$ cat src/rtl/led_pkg.sv
// Shared encodings for the LED pattern driver: command modes and handshake FSM states.
package led_pkg;

  typedef enum logic [1:0] {
    MODE_OFF     = 2'd0,
    MODE_ON      = 2'd1,
    MODE_BLINK   = 2'd2,
    MODE_BREATHE = 2'd3
  } mode_e;

  typedef enum logic {
    ST_IDLE    = 1'b0,
    ST_PENDING = 1'b1
  } state_e;

endpackage

$ cat src/rtl/led_pwm_core.sv
// PWM counter, brightness compare and registered LED output.
// The counter period is 2^PWM_BITS-1, so an all-ones level stays high through the wrap.
module led_pwm_core #(
  parameter int PWM_BITS = 8
) (
  input  logic                clk_i,
  input  logic                rst_ni,
  input  logic [PWM_BITS-1:0] eff_level_i,
  output logic                led_o,
  output logic                wrap_o
);

  localparam logic [PWM_BITS-1:0] CNT_ONE = PWM_BITS'(1);
  localparam logic [PWM_BITS-1:0] CNT_MAX = ~CNT_ONE;

  logic [PWM_BITS-1:0] pwm_cnt_q, pwm_cnt_d;
  logic                led_q, led_d;

  always_comb begin
    pwm_cnt_d = (pwm_cnt_q == CNT_MAX) ? '0 : pwm_cnt_q + CNT_ONE;
    led_d     = (pwm_cnt_q < eff_level_i);
  end

  // NOTE: sequential state uses non-blocking assignments so every flop samples pre-edge values.
  always_ff @(posedge clk_i or negedge rst_ni) begin
    if (!rst_ni) begin
      pwm_cnt_q <= '0;
      led_q     <= 1'b0;
    end else begin
      pwm_cnt_q <= pwm_cnt_d;
      led_q     <= led_d;
    end
  end

  assign led_o  = led_q;
  assign wrap_o = (pwm_cnt_q == '0);

endmodule

$ cat src/rtl/led_pattern_driver.sv
// Command-driven LED stage: valid/ready command intake, wrap-aligned apply, and
// OFF/ON/BLINK/BREATHE pattern generation feeding the PWM core.
module led_pattern_driver #(
  parameter int PWM_BITS = 8,
  parameter int TICK_DIV = 50000,
  parameter int RATE_W   = 8
) (
  input  logic                clk_50,
  input  logic                reset_n,
  input  logic                cmd_valid,
  output logic                cmd_ready,
  input  logic [1:0]          cmd_mode,
  input  logic [PWM_BITS-1:0] cmd_level,
  input  logic [RATE_W-1:0]   cmd_rate,
  output logic                led_o,
  output logic                busy_o
);
  import led_pkg::*;

  localparam int                  PRESC_W   = (TICK_DIV > 2) ? $clog2(TICK_DIV) : 1;
  localparam logic [PRESC_W-1:0]  PRESC_MAX = PRESC_W'(TICK_DIV - 1);
  localparam logic [PRESC_W-1:0]  PRESC_ONE = PRESC_W'(1);
  localparam logic [RATE_W-1:0]   RATE_ONE  = RATE_W'(1);
  localparam logic [PWM_BITS-1:0] LVL_ONE   = PWM_BITS'(1);

  // Reset asserts asynchronously but releases on a clock edge.
  logic [1:0] rst_sync_q;
  logic       rst_n;

  always_ff @(posedge clk_50 or negedge reset_n) begin
    if (!reset_n) rst_sync_q <= 2'b00;
    else          rst_sync_q <= {rst_sync_q[0], 1'b1};
  end
  assign rst_n = rst_sync_q[1];

  state_e              state_q, state_d;
  mode_e               sh_mode_q, act_mode_q, act_mode_d;
  logic [PWM_BITS-1:0] sh_level_q, act_level_q, act_level_d;
  logic [RATE_W-1:0]   sh_rate_q, act_rate_q, act_rate_d;
  logic [PRESC_W-1:0]  presc_q, presc_d;
  logic [RATE_W-1:0]   step_cnt_q, step_cnt_d;
  logic                phase_on_q, phase_on_d;
  logic [PWM_BITS-1:0] ramp_q, ramp_d;
  logic                ramp_up_q, ramp_up_d;
  logic [PWM_BITS-1:0] eff_level;
  logic                wrap, tick, step, accept, apply;

  // NOTE: every signal driven here gets a default first, so no path can infer a latch.
  always_comb begin
    state_d   = state_q;
    cmd_ready = 1'b0;
    busy_o    = 1'b0;
    unique case (state_q)
      ST_IDLE: begin
        cmd_ready = 1'b1;
        if (cmd_valid) state_d = ST_PENDING;
      end
      ST_PENDING: begin
        busy_o = 1'b1;
        if (wrap) state_d = ST_IDLE;
      end
      default: state_d = ST_IDLE;
    endcase
  end

  assign accept = cmd_valid && cmd_ready;
  assign apply  = (state_q == ST_PENDING) && wrap;
  assign tick   = (presc_q == PRESC_MAX);
  assign step   = tick && (step_cnt_q == act_rate_q);

  always_comb begin
    presc_d     = tick ? '0 : presc_q + PRESC_ONE;
    act_mode_d  = act_mode_q;
    act_level_d = act_level_q;
    act_rate_d  = act_rate_q;
    step_cnt_d  = step_cnt_q;
    phase_on_d  = phase_on_q;
    ramp_d      = ramp_q;
    ramp_up_d   = ramp_up_q;
    if (apply) begin
      act_mode_d  = sh_mode_q;
      act_level_d = sh_level_q;
      act_rate_d  = sh_rate_q;
      step_cnt_d  = '0;
      phase_on_d  = 1'b1;
      ramp_d      = '0;
      ramp_up_d   = 1'b1;
    end else if (tick) begin
      step_cnt_d = step ? '0 : step_cnt_q + RATE_ONE;
      if (step) begin
        phase_on_d = ~phase_on_q;
        // The ramp saturates at level and 0; direction flips on reaching either end.
        if (ramp_up_q) begin
          if (ramp_q >= act_level_q) begin
            ramp_up_d = 1'b0;
          end else begin
            ramp_d = ramp_q + LVL_ONE;
            if (ramp_q + LVL_ONE == act_level_q) ramp_up_d = 1'b0;
          end
        end else begin
          if (ramp_q == '0) begin
            ramp_up_d = 1'b1;
          end else begin
            ramp_d = ramp_q - LVL_ONE;
            if (ramp_q == LVL_ONE) ramp_up_d = 1'b1;
          end
        end
      end
    end
  end

  always_comb begin
    eff_level = '0;
    unique case (act_mode_q)
      MODE_ON:      eff_level = act_level_q;
      MODE_BLINK:   eff_level = phase_on_q ? act_level_q : '0;
      MODE_BREATHE: eff_level = ramp_q;
      default:      eff_level = '0;
    endcase
  end

  // NOTE: only a handful of flops, no memories, so everything is reset to a known state.
  always_ff @(posedge clk_50 or negedge rst_n) begin
    if (!rst_n) begin
      state_q     <= ST_IDLE;
      sh_mode_q   <= MODE_OFF;
      sh_level_q  <= '0;
      sh_rate_q   <= '0;
      act_mode_q  <= MODE_OFF;
      act_level_q <= '0;
      act_rate_q  <= '0;
      presc_q     <= '0;
      step_cnt_q  <= '0;
      phase_on_q  <= 1'b1;
      ramp_q      <= '0;
      ramp_up_q   <= 1'b1;
    end else begin
      state_q     <= state_d;
      if (accept) begin
        sh_mode_q  <= mode_e'(cmd_mode);
        sh_level_q <= cmd_level;
        sh_rate_q  <= cmd_rate;
      end
      act_mode_q  <= act_mode_d;
      act_level_q <= act_level_d;
      act_rate_q  <= act_rate_d;
      presc_q     <= presc_d;
      step_cnt_q  <= step_cnt_d;
      phase_on_q  <= phase_on_d;
      ramp_q      <= ramp_d;
      ramp_up_q   <= ramp_up_d;
    end
  end

  led_pwm_core #(
    .PWM_BITS(PWM_BITS)
  ) u_pwm (
    .clk_i      (clk_50),
    .rst_ni     (rst_n),
    .eff_level_i(eff_level),
    .led_o      (led_o),
    .wrap_o     (wrap)
  );

endmodule

$ cat config.mk
export PLATFORM = asap7
export DESIGN_NAME = led_pattern_driver
export DESIGN_NICKNAME = d
export VERILOG_FILES = /design/src/rtl/led_pkg.sv /design/src/rtl/led_pwm_core.sv /design/src/rtl/led_pattern_driver.sv
export SDC_FILE = /design/constraint.sdc
export NUM_CORES = 1
export LEC_CHECK = 0
export BUFFER_PORTS_ARGS = -buffer_cell BUFx4_ASAP7_75t_R
export CORE_ASPECT_RATIO = 2
export CORE_UTILIZATION = 40
export CORNER = TC
export CTS_CLUSTER_SIZE = 12
export DETAILED_ROUTE_END_ITERATION = 10
export PLACE_DENSITY_LB_ADDON = 0.05
export SYNTH_ARGS = -nofsm -noshare
export SYNTH_HDL_FRONTEND = slang
export SYNTH_SLANG_ARGS = --single-unit
export TNS_END_PERCENT = 10
$ cat constraint.sdc
# times in ps, capacitances in fF
create_clock -name clk_50 -period 500 [get_ports clk_50]
set_clock_uncertainty 5 [all_clocks]
set_input_delay 125 -clock clk_50 [delete_from_list [all_inputs] [get_ports clk_50]]
set_output_delay 125 -clock clk_50 [all_outputs]
set_load 2 [all_outputs]
$ cat asap7_excerpts/config.mk
# Excerpt of asap7/config.mk
# A value set with ?= is a default, which the design's own settings replace.
export DONT_USE_CELLS          = *x1p*_ASAP7* *xp*_ASAP7*
export DONT_USE_CELLS          += SDF* ICG*
export IO_PLACER_H             ?= M4
export IO_PLACER_V             ?= M5
export MIN_ROUTING_LAYER       ?= M2
export MIN_CLK_ROUTING_LAYER   ?= M4
export MAX_ROUTING_LAYER       ?= M7
$ cat asap7_excerpts/tech.lef
# Excerpt of asap7/lef/asap7_tech_1x_201209.lef
LAYER M1
  TYPE ROUTING ;
  DIRECTION VERTICAL ;
  PITCH 0.036 ;
  WIDTH 0.018 ;
END M1
LAYER M2
  TYPE ROUTING ;
  DIRECTION HORIZONTAL ;
  WIDTH 0.018 ;
  PITCH 0.045 0.036 ;
END M2
LAYER M3
  TYPE ROUTING ;
  DIRECTION VERTICAL ;
  PITCH 0.036 ;
  WIDTH 0.018 ;
END M3
LAYER M4
  TYPE ROUTING ;
  DIRECTION HORIZONTAL ;
  PITCH 0.048 ;
  WIDTH 0.024 ;
END M4
LAYER M5
  TYPE ROUTING ;
  DIRECTION VERTICAL ;
  PITCH 0.048 ;
  WIDTH 0.024 ;
END M5
LAYER M6
  TYPE ROUTING ;
  DIRECTION HORIZONTAL ;
  PITCH 0.064 ;
  WIDTH 0.032 ;
END M6
LAYER M7
  TYPE ROUTING ;
  DIRECTION VERTICAL ;
  PITCH 0.064 ;
  WIDTH 0.032 ;
  TYPE ROUTING ;
  DIRECTION VERTICAL ;
END M7
# Excerpt of asap7/lef/asap7sc7p5t_28_R_1x_220121a.lef
SITE asap7sc7p5t
  CLASS CORE ;
  SIZE 0.054 BY 0.270 ;
END asap7sc7p5t
$ cat asap7_excerpts/setRC.tcl
# Excerpt of asap7/setRC.tcl
# Resistance in kohm and capacitance in fF, per um of wire. Final timing uses extracted values instead.
set_layer_rc -layer M2 -resistance 4.62311E-02 -capacitance 1.84542E-01
set_layer_rc -layer M3 -resistance 3.63251E-02 -capacitance 1.53955E-01
set_layer_rc -layer M4 -resistance 2.03083E-02 -capacitance 1.89434E-01
set_layer_rc -layer M5 -resistance 1.93005E-02 -capacitance 1.71593E-01
set_layer_rc -layer M6 -resistance 1.18619E-02 -capacitance 1.76146E-01
set_layer_rc -layer M7 -resistance 1.25311E-02 -capacitance 1.47030E-01
set_wire_rc -signal -resistance 3.23151E-02 -capacitance 1.73323E-01
set_wire_rc -clock -resistance 5.13971E-02 -capacitance 1.44549E-01
$ cat asap7_excerpts/cells.lib
/* Excerpt of the cell library that the flow read, with its values unchanged. It holds, for a
   selection of cell families, the type with the most total area after synthesis of the first run.
   Some cells of the worst setup path after layout of the first run are included. Some of that
   path's arcs have their delay table, in full. All files have the units and conditions of the
   first. Everything else is left out. */
/* asap7/lib/NLDM/asap7sc7p5t_AO_RVT_TT_nldm_211120.lib.gz */
library (asap7sc7p5t_AO_RVT_TT_nldm_211120) {
  delay_model : table_lookup;
  capacitive_load_unit (1,ff);
  leakage_power_unit : "1pW";
  time_unit : "1ps";
  voltage_unit : "1V";
  input_threshold_pct_fall : 50;
  input_threshold_pct_rise : 50;
  nom_temperature : 25;
  nom_voltage : 0.7;
  output_threshold_pct_fall : 50;
  output_threshold_pct_rise : 50;
  slew_lower_threshold_pct_fall : 10;
  slew_lower_threshold_pct_rise : 10;
  slew_upper_threshold_pct_fall : 90;
  slew_upper_threshold_pct_rise : 90;
  operating_conditions (PVT_0P7V_25C) {
    process : 1;
    temperature : 25;
    voltage : 0.7;
  }
  cell (AO21x1_ASAP7_75t_R) {
    area : 0.08748;
    leakage_power () {
      value : 121.333;
    }
    pin (Y) {
      direction : output;
      function : "(A1 * A2) + (B)";
    }
    pin (A1) {
      direction : input;
      capacitance : 0.556025;
    }
    pin (A2) {
      direction : input;
      capacitance : 0.57002;
    }
    pin (B) {
      direction : input;
      capacitance : 0.570737;
    }
  }
}
/* asap7/lib/NLDM/asap7sc7p5t_SEQ_RVT_TT_nldm_220123.lib */
library (asap7sc7p5t_SEQ_RVT_TT_nldm_220123) {
  lu_table_template (delay_template_7x7) {
    variable_1 : input_net_transition;
    variable_2 : total_output_net_capacitance;
  }
  cell (DFFASRHQNx1_ASAP7_75t_R) {
    area : 0.37908;
    leakage_power () {
      value : 288.555;
    }
    pin (QN) {
      direction : output;
      function : "IQN";
      timing () {
        related_pin : "CLK";
        timing_sense : non_unate;
        timing_type : rising_edge;
        cell_fall (delay_template_7x7) {
          index_1 ("5, 10, 20, 40, 80, 160, 320");
          index_2 ("0.72, 1.44, 2.88, 5.76, 11.52, 23.04, 46.08");
          values ( \
            "52.3163, 58.133, 67.2161, 80.6453, 102.26, 141.037, 216.121", \
            "54.0278, 59.8579, 68.9454, 82.3745, 103.994, 142.767, 217.848", \
            "57.3852, 63.2169, 72.3062, 85.7377, 107.359, 146.133, 221.215", \
            "63.0432, 68.8819, 77.9739, 91.4094, 113.046, 151.79, 226.828", \
            "71.2421, 77.1001, 86.1947, 99.6339, 121.274, 160.028, 235.072", \
            "82.509, 88.3227, 97.4044, 110.844, 132.466, 171.227, 246.26", \
            "97.6352, 103.419, 112.47, 125.896, 147.549, 186.348, 261.403" \
          );
        }
      }
    }
    pin (CLK) {
      direction : input;
      capacitance : 0.462899;
    }
    pin (D) {
      direction : input;
      capacitance : 0.561679;
    }
    pin (RESETN) {
      direction : input;
      capacitance : 0.73979;
    }
    pin (SETN) {
      direction : input;
      capacitance : 1.07945;
    }
    ff (IQN,IQNN) {
      clear : "!SETN";
      clocked_on : "CLK";
      next_state : "!D";
      preset : "!RESETN";
    }
  }
}
/* asap7/lib/NLDM/asap7sc7p5t_SIMPLE_RVT_TT_nldm_211120.lib.gz */
library (asap7sc7p5t_SIMPLE_RVT_TT_nldm_211120) {
  lu_table_template (delay_template_7x7_x1) {
    variable_1 : input_net_transition;
    variable_2 : total_output_net_capacitance;
  }
  cell (AND2x2_ASAP7_75t_R) {
    area : 0.08748;
    pin (Y) {
      direction : output;
      function : "(A * B)";
      timing () {
        related_pin : "A";
        timing_sense : positive_unate;
        timing_type : combinational;
        cell_rise (delay_template_7x7_x1) {
          index_1 ("5, 10, 20, 40, 80, 160, 320");
          index_2 ("1.44, 2.88, 5.76, 11.52, 23.04, 46.08, 92.16");
          values ( \
            "19.6216, 23.2398, 29.5261, 41.2692, 64.2117, 109.877, 201.055", \
            "20.8447, 24.452, 30.7625, 42.4974, 65.4453, 111.108, 202.296", \
            "23.1758, 26.7769, 33.0713, 44.8158, 67.7661, 113.436, 204.627", \
            "27.0086, 30.6699, 37.0588, 48.8393, 71.7961, 117.465, 208.665", \
            "32.5151, 36.3332, 42.7729, 54.6231, 77.6868, 123.309, 214.527", \
            "39.8193, 43.8073, 50.371, 62.3047, 85.3801, 131.204, 222.435", \
            "48.5292, 52.9211, 59.8554, 71.9447, 95.0165, 140.764, 232.079" \
          );
        }
      }
    }
    pin (A) {
      direction : input;
      capacitance : 0.483326;
    }
    pin (B) {
      direction : input;
      capacitance : 0.526322;
    }
  }
  cell (AND3x1_ASAP7_75t_R) {
    area : 0.08748;
    leakage_power () {
      value : 100.76;
    }
    pin (Y) {
      direction : output;
      function : "(A * B * C)";
    }
    pin (A) {
      direction : input;
      capacitance : 0.589755;
    }
    pin (B) {
      direction : input;
      capacitance : 0.553015;
    }
    pin (C) {
      direction : input;
      capacitance : 0.55229;
    }
  }
  cell (NOR2x1_ASAP7_75t_R) {
    area : 0.08748;
    leakage_power () {
      value : 82.0628;
    }
    pin (Y) {
      direction : output;
      function : "(!A * !B)";
    }
    pin (A) {
      direction : input;
      capacitance : 1.00136;
    }
    pin (B) {
      direction : input;
      capacitance : 1.01718;
    }
  }
  cell (OR2x2_ASAP7_75t_R) {
    area : 0.08748;
    pin (Y) {
      direction : output;
      function : "(A) + (B)";
      timing () {
        related_pin : "B";
        timing_sense : positive_unate;
        timing_type : combinational;
        cell_fall (delay_template_7x7_x1) {
          index_1 ("5, 10, 20, 40, 80, 160, 320");
          index_2 ("1.44, 2.88, 5.76, 11.52, 23.04, 46.08, 92.16");
          values ( \
            "22.7402, 26.1801, 31.8515, 41.8772, 60.9155, 98.477, 173.418", \
            "24.0987, 27.5225, 33.2169, 43.2571, 62.3079, 99.8879, 174.817", \
            "27.3217, 30.7461, 36.4453, 46.491, 65.5452, 103.114, 178.033", \
            "33.2661, 36.7419, 42.4701, 52.54, 71.5134, 109.112, 184.046", \
            "41.655, 45.286, 51.1951, 61.4608, 80.6826, 118.15, 193.069", \
            "53.1033, 57.0376, 63.2255, 73.6393, 92.5639, 130.781, 205.428", \
            "68.0405, 72.4828, 79.3239, 90.0236, 109.318, 146.76, 221.716" \
          );
        }
      }
    }
    pin (A) {
      direction : input;
      capacitance : 0.506717;
    }
    pin (B) {
      direction : input;
      capacitance : 0.520764;
    }
  }
  cell (XOR2x2_ASAP7_75t_R) {
    area : 0.16038;
    leakage_power () {
      value : 239.295;
    }
    pin (Y) {
      direction : output;
      function : "(A * !B) + (!A * B)";
    }
    pin (A) {
      direction : input;
      capacitance : 0.920837;
    }
    pin (B) {
      direction : input;
      capacitance : 0.972031;
    }
  }
}
The excerpt's cells in the synthesized netlist of the first run.
Instances and area: DFFASRHQNx1 (number 82, area 31.085 um2); AO21x1 (number 37, area 3.237 um2); XOR2x2 (number 20, area 3.208 um2); AND3x1 (number 33, area 2.887 um2); NOR2x1 (number 30, area 2.624 um2); AND2x2 (number 26, area 2.274 um2); OR2x2 (number 4, area 0.350 um2); types not in the excerpt (21) (number 233, area 22.424 um2); all cells (number 465, area 68.089 um2).

Slew, load and delay along the final worst setup path of the first run. Loads are pin plus wire capacitance. Wire resistance can move a delay away from a plain table lookup.

Path kind: register -> register. Launch clock arrival: 64.8 ps.

Arc by arc: DFFASRHQNx1 (arc CLK->QN, transitions rise->fall, wire delay to the input 0.0 ps, input transition 27.0 ps, fanout 5, output load 4.12 fF, arc delay 79.7 ps, arrival at the output 144.5 ps); OR4x1 (arc D->Y, transitions fall->fall, wire delay to the input 0.6 ps, input transition 48.3 ps, fanout 6, output load 4.41 fF, arc delay 60.3 ps, arrival at the output 205.4 ps); OR5x1 (arc E->Y, transitions fall->fall, wire delay to the input 0.6 ps, input transition 41.1 ps, fanout 3, output load 2.47 fF, arc delay 61.4 ps, arrival at the output 267.4 ps); OR3x1 (arc C->Y, transitions fall->fall, wire delay to the input 0.3 ps, input transition 29.6 ps, fanout 4, output load 3.03 fF, arc delay 42.9 ps, arrival at the output 310.6 ps); OR4x1 (arc D->Y, transitions fall->fall, wire delay to the input 0.2 ps, input transition 28.2 ps, fanout 2, output load 1.57 fF, arc delay 45.6 ps, arrival at the output 356.4 ps); OR2x2 (arc B->Y, transitions fall->fall, wire delay to the input 0.2 ps, input transition 20.4 ps, fanout 3, output load 2.71 fF, arc delay 30.4 ps, arrival at the output 387.0 ps); XOR2x2 (arc B->Y, transitions fall->rise, wire delay to the input 0.2 ps, input transition 15.8 ps, fanout 1, output load 0.51 fF, arc delay 33.8 ps, arrival at the output 421.0 ps); AND2x2 (arc A->Y, transitions rise->rise, wire delay to the input 0.0 ps, input transition 9.3 ps, fanout 1, output load 0.67 fF, arc delay 18.7 ps, arrival at the output 439.7 ps).

Data arrival time: 439.8 ps. Required time: 546.9 ps. Setup slack: 107.1 ps.

==> Flow_metrics.wiki, run 1 <==
{| class="wikitable"
! Metric !! Value
|-
| Wire length reported by the detailed router || 1200 um
|-
| Nets || 588
|-
| Crit path setup slack, layout || 107 ps
|-
| Origin of the worst setup path || presc_q[0]
|-
| Max-capacitance violation count || 0
|-
| Slew at the pin closest to its max-slew limit || 185 ps
|-
| Top cells by area, synth || DFFASRHQNx1_ASAP7_75t_R, AO21x1_ASAP7_75t_R, XOR2x2_ASAP7_75t_R
|-
| Run status || complete, no violations
|-
| Initial core utilization || 40.4%
|-
| Post-Synthesis Cells || 465
|-
| Final critical delay including setup and external delays || 393 ps
|-
| Reported leakage power || 0.0615 uW
|-
| Primary FF master, synth || DFFASRHQNx1_ASAP7_75t_R
|-
| Final-layout fill cell count || 930
|-
| Worst setup timing slack at the placement stage || 110 ps
|-
| Setup TNS || 0 ps
|-
| Count leader, synth || DFFASRHQNx1_ASAP7_75t_R
|-
| Total of hold buffers inserted after clock tree synthesis || 0
|-
| Max Transition Viols Final || 0
|-
| CTS sink count || 82
|-
| Setup repair bufs after CTS || 0
|-
| Hold_sp || rst_sync_q[0]
|-
| Total CTS buffers || 9
|-
| Final design instance area without fill || 79.3 sq um
|-
| Top Ports || 24
|-
| Die width || 11.2 um
|-
| Die outline area || 230 sq um
|-
| Clock transition at the register clock pins on the worst setup and hold paths after CTS || 27 ps
|-
| Number of failing setup endpoints in the final timing report || 0
|-
| Post-route ant nets || 0
|-
| Global-route wire length before repair || 1940 um
|-
| Highest clock rate || 2550 MHz
|-
| Number of global-route vias before repair || 4015
|-
| List of most frequent post-synthesis cells || DFFASRHQNx1_ASAP7_75t_R, INVx1_ASAP7_75t_R, AO21x1_ASAP7_75t_R
|-
| Remaining global-route overflow || 0
|-
| Unrepaired setup endpoints after global routing || false
|-
| Largest net degree at the start of global routing || 42
|-
| Asr flop ratio synth || 100%
|-
| Vias || 4371
|-
| Placed instance area || 77.1 sq um
|-
| Data required, critical path || 547 ps
|-
| IR Drop Worst-Case VDD || 1.19 mV
|-
| Power density cells || 3580 nW/um^2
|-
| Type of element capturing the critical path || flop
|-
| Core Box Area || 169 sq um
|-
| Clock root buffer master || BUFx4_ASAP7_75t_R
|-
| Vias per Instance || 6.17
|-
| Port Buf Inserts || 23
|-
| Synth top area share || 45.7%
|-
| HPWL after detailed placement || 908 um
|-
| Std-Cell Rows || 68
|-
| Endpoints failing hold || 0
|-
| Syn. warnings || 1
|-
| Die Span Y || 20.5 um
|-
| Launch point of the worst reg-to-reg path || presc_q[0]
|-
| Clock tree from TritonCTS || done
|-
| Synthesis-stage register bit count || 82
|-
| Count of inserted antenna diode cells || 0
|-
| Synth cell types || 28
|-
| Fraction of the cycle the final worst path needs || 78.6%
|-
| Register area share after synthesis || 45.7%
|-
| Overall track demand over capacity in global routing || 6.71%
|-
| Arr. time, crit path || 440 ps
|-
| Violation count after the first detailed-routing iteration || 87
|-
| Post-synthesis to final-layout area growth || 16.5%
|-
| Clk buf depth || 2
|-
| Source-to-sink clock delay at the later pin of the worst-skew pair || 66 ps
|-
| Top fanout value on the critical path || 6
|-
| Share of layout cells above drive strength 1 || 24.5%
|-
| Synthesized cell area || 68.1 sq um
|-
| Syn avg cell area || 0.146 sq um
|-
| Library cell with the largest summed area after synthesis || DFFASRHQNx1_ASAP7_75t_R
|-
| Worst relative slew slack || 42.2%
|-
| Pre-Repair DR Iteration Count || 4
|-
| Kind of critical path || reg -> reg
|-
| Number of H-tree branching levels || 3
|-
| Routed len/inst || 1.69 um
|-
| Type of the most critical hold path || reg -> reg
|-
| Worst Setup Start Kind || flop
|-
| DRC violations left || 0
|-
| Post-cts resize count || 0
|-
| GP Congestion || 0.573
|}
-- metal layers --
layer	vias up	global-route usage, %	routed length (um)
M1	1722	-	-
M5	0	2.06	22
M2	2502	15.6	516
M6	0	0	0
M7	-	0	0
M3	132	13.4	597
M4	15	1.83	58
-- area by class of cell --
type                            instances  area [sq um]  area share [%]
Clock inverter                          6          1.09            1.38
Tie cell                               83          3.63            4.58
Multi-Input combinational cell        313          33.3            42.0
Timing Repair Buffer                   31          3.05            3.84
Sequential cell                        82          31.1            39.2
Inverter                               47          2.07            2.61
Clock buffer                           10          1.12            1.42
Tap cell                              136          3.97            5.00
-- path summary, 6_finish.rpt --
| check | cells past startpoint | to | slack [ps] |
|---|---|---|---|
| min in group asynchronous | 1 | rst_sync_q[0] | 44 |
| max in group asynchronous | 2 | step_cnt_q[0] | 281 |
| worst max register to register | 7 | presc_q[14] | 107 |
| worst min-delay path | 1 | rst_sync_q[1] | 41 |
| worst min register to register | 1 | rst_sync_q[1] | 41 |
| worst max-delay path | 7 | presc_q[14] | 107 |
-- flip-flops by register name, summed over array words and instances (netlist names), 2 cells and up --
name	flops
u_pwm.pwm_cnt_q	8
presc_q	16
step_cnt_q	8
ramp_q	8
act_rate_q	8
act_mode_q	2
rst_sync_q	2
sh_rate_q	8
sh_level_q	8
sh_mode_q	2
act_level_q	8
-- power by group --
| group | internal, uW | switching, uW |
|---|---|---|
| sequential | 130 | 4.40 |
| clock | 49.3 | 78.1 |
| combinational | 10.2 | 11.9 |
| total | 190 | 94.4 |
-- critical path, stage by stage, from the launching register on --
cell and delay [ps]:
DFFASRHQNx1_ASAP7_75t_R 80, OR4x1_ASAP7_75t_R 60, OR5x1_ASAP7_75t_R 61, OR3x1_ASAP7_75t_R 43, OR4x1_ASAP7_75t_R 46, OR2x2_ASAP7_75t_R 30
XOR2x2_ASAP7_75t_R 34, AND2x2_ASAP7_75t_R 19
-- kinds of logic (layout without fill, tap and decap cells) --
family	count (synthesis)	in the layout	synth area share [%]
xor+xnor	35	35	8.24
other cells	1	83	0.0642
buf+inv	69	94	5.37
simple gates	162	162	21.5
flops	82	82	45.7
fa+ha+maj	6	6	1.16
compound gates	110	110	18.0
-- metrics by stage --
step / cells / hold WS, ps / util, % / total power, uW
6_report: 708 / 41.4 / 47.1 / 284
3_5_place_dp: 692 / 42.9 / 45.7 / 161
5_1_grt: 708 / 37.9 / 47.1 / 295
4_1_cts: 708 / 40.3 / 47.1 / 288
3_3_place_gp: 692 / 42.8 / 45.7 / 161
2_1_floorplan: 547 / 41.6 / - / 155
-- placed cells by master, fill, tap and decap left out, drive strengths merged --
cell type | synthesis | routed
OA21 | 13 | 13
XOR2 | 20 | 20
BUF | 22 | 41
OR2 | 4 | 4
CKINVDC | 0 | 2
NAND2 | 16 | 16
INV | 47 | 51
OR4 | 14 | 14
NOR2 | 30 | 30
AOI21 | 19 | 19
AO221 | 8 | 8
AO32 | 3 | 3
AND2 | 26 | 26
NAND3 | 1 | 1
MAJ | 6 | 6
AO21 | 37 | 37
AOI211 | 3 | 3
AND3 | 33 | 33
XNOR2 | 15 | 15
OR3 | 27 | 27
OA221 | 1 | 1
OAI21 | 11 | 11
TIEHI | 1 | 83
OA22 | 1 | 1
DFFASRHQN | 82 | 82
AND4 | 7 | 7
OA211 | 6 | 6
AO22 | 8 | 8
OR5 | 4 | 4
Power figures use the tool's default switching activity.
==> run 2, diff against run 1 <==
Clock period 500 ps to 380 ps, I/O delays scaled along.
==> run 2 against run 1 <==
Net effect: critical path depth unchanged; worst hold slack got worse by 27 ps; combinational power is 33% higher; sequential power up 32%; register-to-register slack got worse by 86 ps; critical path type unchanged; largest cell class unchanged; highest routed layer unchanged.
==> Flow_metrics.wiki, run 2 (synthesized netlist as in run 1, its figures left out) <==
{| class="wikitable"
! Metric !! Value
|-
| Post-synthesis to final-layout area growth || 18.0% (was 16.5%)
|-
| Initial core utilization || 40.4% (unchanged)
|-
| Launch point of the worst reg-to-reg path || presc_q[3] (was presc_q[0])
|-
| Placed Cells || 706 (was 692)
|-
| Clock transition at the register clock pins on the worst setup and hold paths after CTS || 26 ps (was 27 ps)
|-
| Highest clock rate || 2790 MHz (was 2550 MHz)
|-
| Share of layout cells above drive strength 1 || 26.3% (was 24.5%)
|-
| Top fanout value on the critical path || 4 (was 6)
|-
| Number of failing setup endpoints in the final timing report || 0 (unchanged)
|-
| Reported leakage power || 0.0648 uW (was 0.0615 uW)
|-
| Number of cells traversed by the worst register-to-register path || 7 (unchanged)
|-
| Kind of critical path || reg -> reg (unchanged)
|-
| IR Drop Worst-Case VDD || 1.86 mV (was 1.19 mV)
|-
| PnR Total Power || 379 uW (was 284 uW)
|-
| GP Congestion || 0.560 (was 0.573)
|-
| Placed instance area || 78.4 sq um (was 77.1 sq um)
|-
| Setup TNS || 0 ps (unchanged)
|-
| Die Span Y || 20.5 um (unchanged)
|-
| Worst R2R Setup Slack || 21 ps (was 107 ps)
|-
| Die width || 11.2 um (unchanged)
|-
| Global-route wire length before repair || 2000 um (was 1940 um)
|-
| Clock tree from TritonCTS || done (unchanged)
|-
| Final critical delay including setup and external delays || 359 ps (was 393 ps)
|-
| Fraction of the cycle the final worst path needs || 94.4% (was 78.6%)
|-
| Worst Setup Start Kind || flop (unchanged)
|-
| Unrepaired setup endpoints after global routing || false (unchanged)
|-
| Run status || complete, no violations (unchanged)
|-
| Die outline area || 230 sq um (unchanged)
|-
| Number of global-route vias before repair || 4117 (was 4015)
|-
| Data required, critical path || 423 ps (was 547 ps)
|-
| Clock root buffer master || BUFx4_ASAP7_75t_R (unchanged)
|-
| Pre-Repair DR Iteration Count || 4 (unchanged)
|-
| Most frequent cells in the layout || TIEHIx1_ASAP7_75t_R, DFFASRHQNx1_ASAP7_75t_R, INVx1_ASAP7_75t_R (unchanged)
|-
| Power spent charging and discharging nets || 115 uW (was 94.4 uW)
|-
| Proportion of power drawn by the clock network || 45.5% (was 44.8%)
|-
| Clk buf depth || 2 (unchanged)
|-
| Final design instance area without fill || 80.3 sq um (was 79.3 sq um)
|-
| Power Internal || 264 uW (was 190 uW)
|-
| Power density cells || 4720 nW/um^2 (was 3580 nW/um^2)
|-
| Slew at the pin closest to its max-slew limit || 163 ps (was 185 ps)
|-
| Most common cell after layout, fill and taps aside || TIEHIx1_ASAP7_75t_R (unchanged)
|-
| Core Box Area || 169 sq um (unchanged)
|-
| Number of H-tree branching levels || 3 (unchanged)
|-
| Number of cells in the finished layout apart from fillers || 722 (was 708)
|-
| Number of flip-flops in the largest register || 16 (unchanged)
|-
| Std-Cell Rows || 68 (unchanged)
|-
| Total CTS buffers || 9 (unchanged)
|-
| Top Ports || 24 (unchanged)
|-
| Overall track demand over capacity in global routing || 6.94% (was 6.71%)
|-
| Source-to-sink clock delay at the later pin of the worst-skew pair || 66 ps (about the same)
|-
| DRC violations left || 0 (unchanged)
|-
| Max-capacitance violation count || 0 (unchanged)
|-
| Nets || 602 (was 588)
|-
| Setup repair bufs after CTS || 0 (unchanged)
|-
| Count of inserted antenna diode cells || 0 (unchanged)
|-
| Reg-to-Reg End || presc_q[14] (unchanged)
|-
| Worst relative slew slack || 49.1% (was 42.2%)
|-
| Comb pwr share || 7.8% (about the same)
|-
| Type of element capturing the critical path || flop (unchanged)
|-
| Fraction of power consumed by sequential logic || 46.7% (was 47.3%)
|-
| Remaining global-route overflow || 0 (unchanged)
|-
| Post-route ant nets || 0 (unchanged)
|-
| Largest net degree at the start of global routing || 37 (was 42)
|-
| HPWL after detailed placement || 931 um (was 908 um)
|-
| Vias per Instance || 6.17 (about the same)
|-
| Endpoints failing hold || 0 (unchanged)
|-
| Type of the most critical hold path || in -> async (was reg -> reg)
|-
| Total of hold buffers inserted after clock tree synthesis || 0 (unchanged)
|-
| Routed len/inst || 1.69 um (about the same)
|-
| Vias || 4455 (was 4371)
|-
| Fraction of power spent switching nets || 30.3% (was 33.2%)
|-
| CTS sink count || 82 (unchanged)
|-
| Arr. time, crit path || 402 ps (was 440 ps)
|-
| Worst hold margin || 14.5 ps (was 41.4 ps)
|-
| Register bank with the most flops || presc_q (unchanged)
|-
| Violation count after the first detailed-routing iteration || 124 (was 87)
|-
| Max Transition Viols Final || 0 (unchanged)
|-
| Post-cts resize count || 0 (unchanged)
|-
| Port Buf Inserts || 23 (unchanged)
|-
| Wire length reported by the detailed router || 1220 um (was 1200 um)
|}
==> run 2: changes by cell type in the layout (fill, tap and decap cells not counted), sizes merged <==
cell     before  now
BUF          41   57
CKINVDC       2    0
==> run 2: routing by layer <==
metal  global-route usage (%)  wire length [um]  up-vias
M6                          0                 0        0
M4                       1.57                59       21
M5                       2.61                31        0
M7                          0                 0        -
M3                       13.7               613      146
M1                          -                 -     1750
M2                       16.2               512     2538
==> run 2: worst max path at each step <==
| stage | startpoint | cells after the start | slack [ps] | endpoint |
|---|---|---|---|---|
| floorplan | presc_q[0] | 7 | 5 | presc_q[14] |
| global placement | presc_q[0] | 7 | 30 | presc_q[14] |
| detailed placement | presc_q[3] | 7 | 28 | presc_q[14] |
| CTS | presc_q[3] | 7 | 21 | presc_q[14] |
| global route | presc_q[3] | 7 | 14 | presc_q[14] |
| finish | presc_q[3] | 7 | 21 | presc_q[14] |
==> run 2: power by group through the flow <==
stage,combinational (uW),clock (uW),sequential (uW)
3_3_place_gp,29.5,0,182
5_1_grt,31.9,184,178
3_5_place_dp,29.6,0,182
6_report,29.6,173,177
2_1_floorplan,21.5,0,182
4_1_cts,29.7,177,177
==> run 2: critical path, cell delays in order (launching register included) <==
cell and delay [ps]:
DFFASRHQNx1_ASAP7_75t_R 67, OR4x1_ASAP7_75t_R 42, OR5x1_ASAP7_75t_R 57, OR3x1_ASAP7_75t_R 42, OR4x1_ASAP7_75t_R 45, OR2x2_ASAP7_75t_R 30, XOR2x2_ASAP7_75t_R 34, AND2x2_ASAP7_75t_R 19
==> run 2: stage by stage <==
step                      util (%)  setup WS [ps]
after CTS                     47.7           21.5
after detailed placement      46.5           27.9
after floorplan                  -           5.49
final                         47.7           21.2
after global routing          47.7           14.5
after global placement        46.5           29.5
==> run 2: layout make-up <==
cell class                 count  area [sq um]
multi-input combinational    313          33.3
tie                           83          3.63
timing repair buffer          45          4.39
inverter                      47          2.07
clock inverter                 4         0.379
clock buffer                  12          1.50
fill                         947          88.2
sequential                    82          31.1
tap                          136          3.97
==> run 3, diff against run 2 <==
==> constraint.sdc (replaced) <==
# times in ps, capacitances in fF
create_clock -name clk_50 -period 380 [get_ports clk_50]
set_clock_uncertainty 5 [all_clocks]
set_input_delay 57 -clock clk_50 [delete_from_list [all_inputs] [get_ports clk_50]]
set_output_delay 57 -clock clk_50 [all_outputs]
set_load 2 [all_outputs]
==> run 3 against run 2 <==
Net effect: total power increased by 0.16%; count of clock-buffer cells in the layout unchanged; wire length increased by 0.16%; critical endpoint unchanged; first-iteration DRC count increased by 9.7%; die area unchanged; flip-flop and latch count unchanged; setup slack improved by 0.29 ps.
==> Flow_metrics.wiki, run 3 (synthesized netlist as in run 1, its figures left out) <==
{| class="wikitable"
! Metric !! Value
|-
| Max Transition Viols Final || 0 (unchanged)
|-
| Endpoints failing hold || 0 (unchanged)
|-
| Fraction of the cycle the final worst path needs || 94.4% (about the same)
|-
| Reported leakage power || 0.0649 uW (was 0.0648 uW)
|-
| Slew at the pin closest to its max-slew limit || 159 ps (was 163 ps)
|-
| Clk buf depth || 2 (unchanged)
|-
| Clock tree from TritonCTS || done (unchanged)
|-
| Largest stage delay, worst path || 67 ps (about the same)
|-
| Global-route wire length before repair || 2010 um (was 2000 um)
|-
| Post-synthesis to final-layout area growth || 18.2% (was 18.0%)
|-
| Post-route ant nets || 0 (unchanged)
|-
| Total CTS buffers || 9 (unchanged)
|-
| Number of flip-flops in the largest register || 16 (unchanged)
|-
| Setup TNS || 0 ps (unchanged)
|-
| HPWL after detailed placement || 931 um (unchanged)
|-
| Die Span Y || 20.5 um (unchanged)
|-
| Number of H-tree branching levels || 3 (unchanged)
|-
| Top Ports || 24 (unchanged)
|-
| Setup repair bufs after CTS || 0 (unchanged)
|-
| Initial core utilization || 40.4% (unchanged)
|-
| Most common cell after layout, fill and taps aside || TIEHIx1_ASAP7_75t_R (unchanged)
|-
| PnR Total Power || 380 uW (was 379 uW)
|-
| Nets || 604 (was 602)
|-
| Top fanout value on the critical path || 4 (unchanged)
|-
| Number of global-route vias before repair || 4128 (was 4117)
|-
| Final critical delay including setup and external delays || 359 ps (about the same)
|-
| Share of layout cells above drive strength 1 || 26.5% (was 26.3%)
|-
| Remaining global-route overflow || 0 (unchanged)
|-
| Arr. time, crit path || 401 ps (was 402 ps)
|-
| Count of inserted antenna diode cells || 0 (unchanged)
|-
| Violation count after the first detailed-routing iteration || 136 (was 124)
|-
| Largest net degree at the start of global routing || 37 (unchanged)
|-
| Source-to-sink clock delay at the later pin of the worst-skew pair || 66 ps (about the same)
|-
| Wire length reported by the detailed router || 1220 um (about the same)
|-
| Worst relative slew slack || 50.2% (was 49.1%)
|-
| GP Congestion || 0.560 (unchanged)
|-
| Vias per Instance || 6.13 (was 6.17)
|-
| List of cells traversed by the critical path || OR4x1 -> OR5x1 -> OR3x1 -> OR4x1 -> OR2x2 -> XOR2x2 -> AND2x2 (unchanged)
|-
| Most frequent cells in the layout || TIEHIx1_ASAP7_75t_R, DFFASRHQNx1_ASAP7_75t_R, INVx1_ASAP7_75t_R (unchanged)
|-
| Die width || 11.2 um (unchanged)
|-
| Routed len/inst || 1.68 um (was 1.69 um)
|-
| Clock transition at the register clock pins on the worst setup and hold paths after CTS || 27 ps (was 26 ps)
|-
| Std-Cell Rows || 68 (unchanged)
|-
| Kind of critical path || reg -> reg (unchanged)
|-
| Run status || complete, no violations (unchanged)
|-
| Power density cells || 4720 nW/um^2 (about the same)
|-
| Core Box Area || 169 sq um (unchanged)
|-
| Number of failing setup endpoints in the final timing report || 0 (unchanged)
|-
| Highest clock rate || 2790 MHz (about the same)
|-
| Pre-Repair DR Iteration Count || 4 (unchanged)
|-
| Clock root buffer master || BUFx4_ASAP7_75t_R (unchanged)
|-
| Register bank with the most flops || presc_q (unchanged)
|-
| Die outline area || 230 sq um (unchanged)
|-
| Type of element capturing the critical path || flop (unchanged)
|-
| Cell repeated most along the worst path || OR4x1_ASAP7_75t_R (unchanged)
|-
| Highest-delay cell along the critical path || DFFASRHQNx1_ASAP7_75t_R (unchanged)
|-
| Overall track demand over capacity in global routing || 6.96% (was 6.94%)
|-
| DRC violations left || 0 (unchanged)
|-
| Port Buf Inserts || 23 (unchanged)
|-
| Worst Setup Start Kind || flop (unchanged)
|-
| CTS sink count || 82 (unchanged)
|-
| Vias || 4437 (was 4455)
|-
| IR Drop Worst-Case VDD || 1.86 mV (about the same)
|-
| Type of the most critical hold path || in -> reg (was in -> async)
|-
| Data required, critical path || 423 ps (about the same)
|-
| Max-capacitance violation count || 0 (unchanged)
|-
| Unrepaired setup endpoints after global routing || false (unchanged)
|}
[run 3: repair_timing]
item | in CTS | in global routing
endpoints found under the hold margin | 2 | 0
hold buffers | 2 | 0
resized for setup | 0 | 0
[run 3: stage by stage]
step / hold WS (ps) / cell area (sq um) / setup WS (ps) / std cells / utilization [%]
6_report: 9.94 / 80.5 / 21.5 / 724 / 47.7
5_1_grt: 3.61 / 80.5 / 14.5 / 724 / 47.7
4_1_cts: 5.58 / 80.5 / 21.5 / 724 / 47.7
3_5_place_dp: 42.7 / 78.4 / 27.9 / 706 / 46.5
3_3_place_gp: 42.2 / 78.4 / 29.5 / 706 / 46.5
2_1_floorplan: 30.8 / 71.7 / 5.49 / 547 / -
[run 3: final cells by class]
class	instances	area, sq um
sequential	82	31.1
timing repair buffer	47	4.53
multi-input combinational	313	33.3
tap	136	3.97
fill	947	88.1
tie	83	3.63
inverter	47	2.07
clock inverter	4	0.379
clock buffer	12	1.50
[run 3: critical path, delay by kind of cell, from the launching register on]
| kind | cells | cell delay (ps) |
|---|---|---|
| simple gates | 6 | 236 |
| flops | 1 | 67 |
| xor+xnor | 1 | 34 |
[run 3: worst paths after layout]
kind,start,to,slack (ps),cells after the start
max,presc_q[3],presc_q[14],21,7
min,cmd_rate[1],sh_rate_q[1],10,2
max reg2reg,presc_q[3],presc_q[14],21,7
min reg2reg,rst_sync_q[0],rst_sync_q[1],41,1
max in group asynchronous,rst_sync_q[1],presc_q[9],198,2
min in group asynchronous,reset_n,rst_sync_q[1],10,3
[run 3: metal layers]
layer	part of all wire [%]	GRT usage, %	wire length (um)
M3	51	13.7	616
M6	0	0	0
M2	42	16.2	506
M5	2.5	2.61	31
M7	0	0	0
M4	5.3	1.57	65
[run 3: power breakdown]
group,leakage (uW),switching [uW],internal (uW)
Sequential,0.0128,5.79,171
Combinational,0.0497,15.9,14.1
Clock,0.00239,93.7,79.2
Total,0.0649,115,265
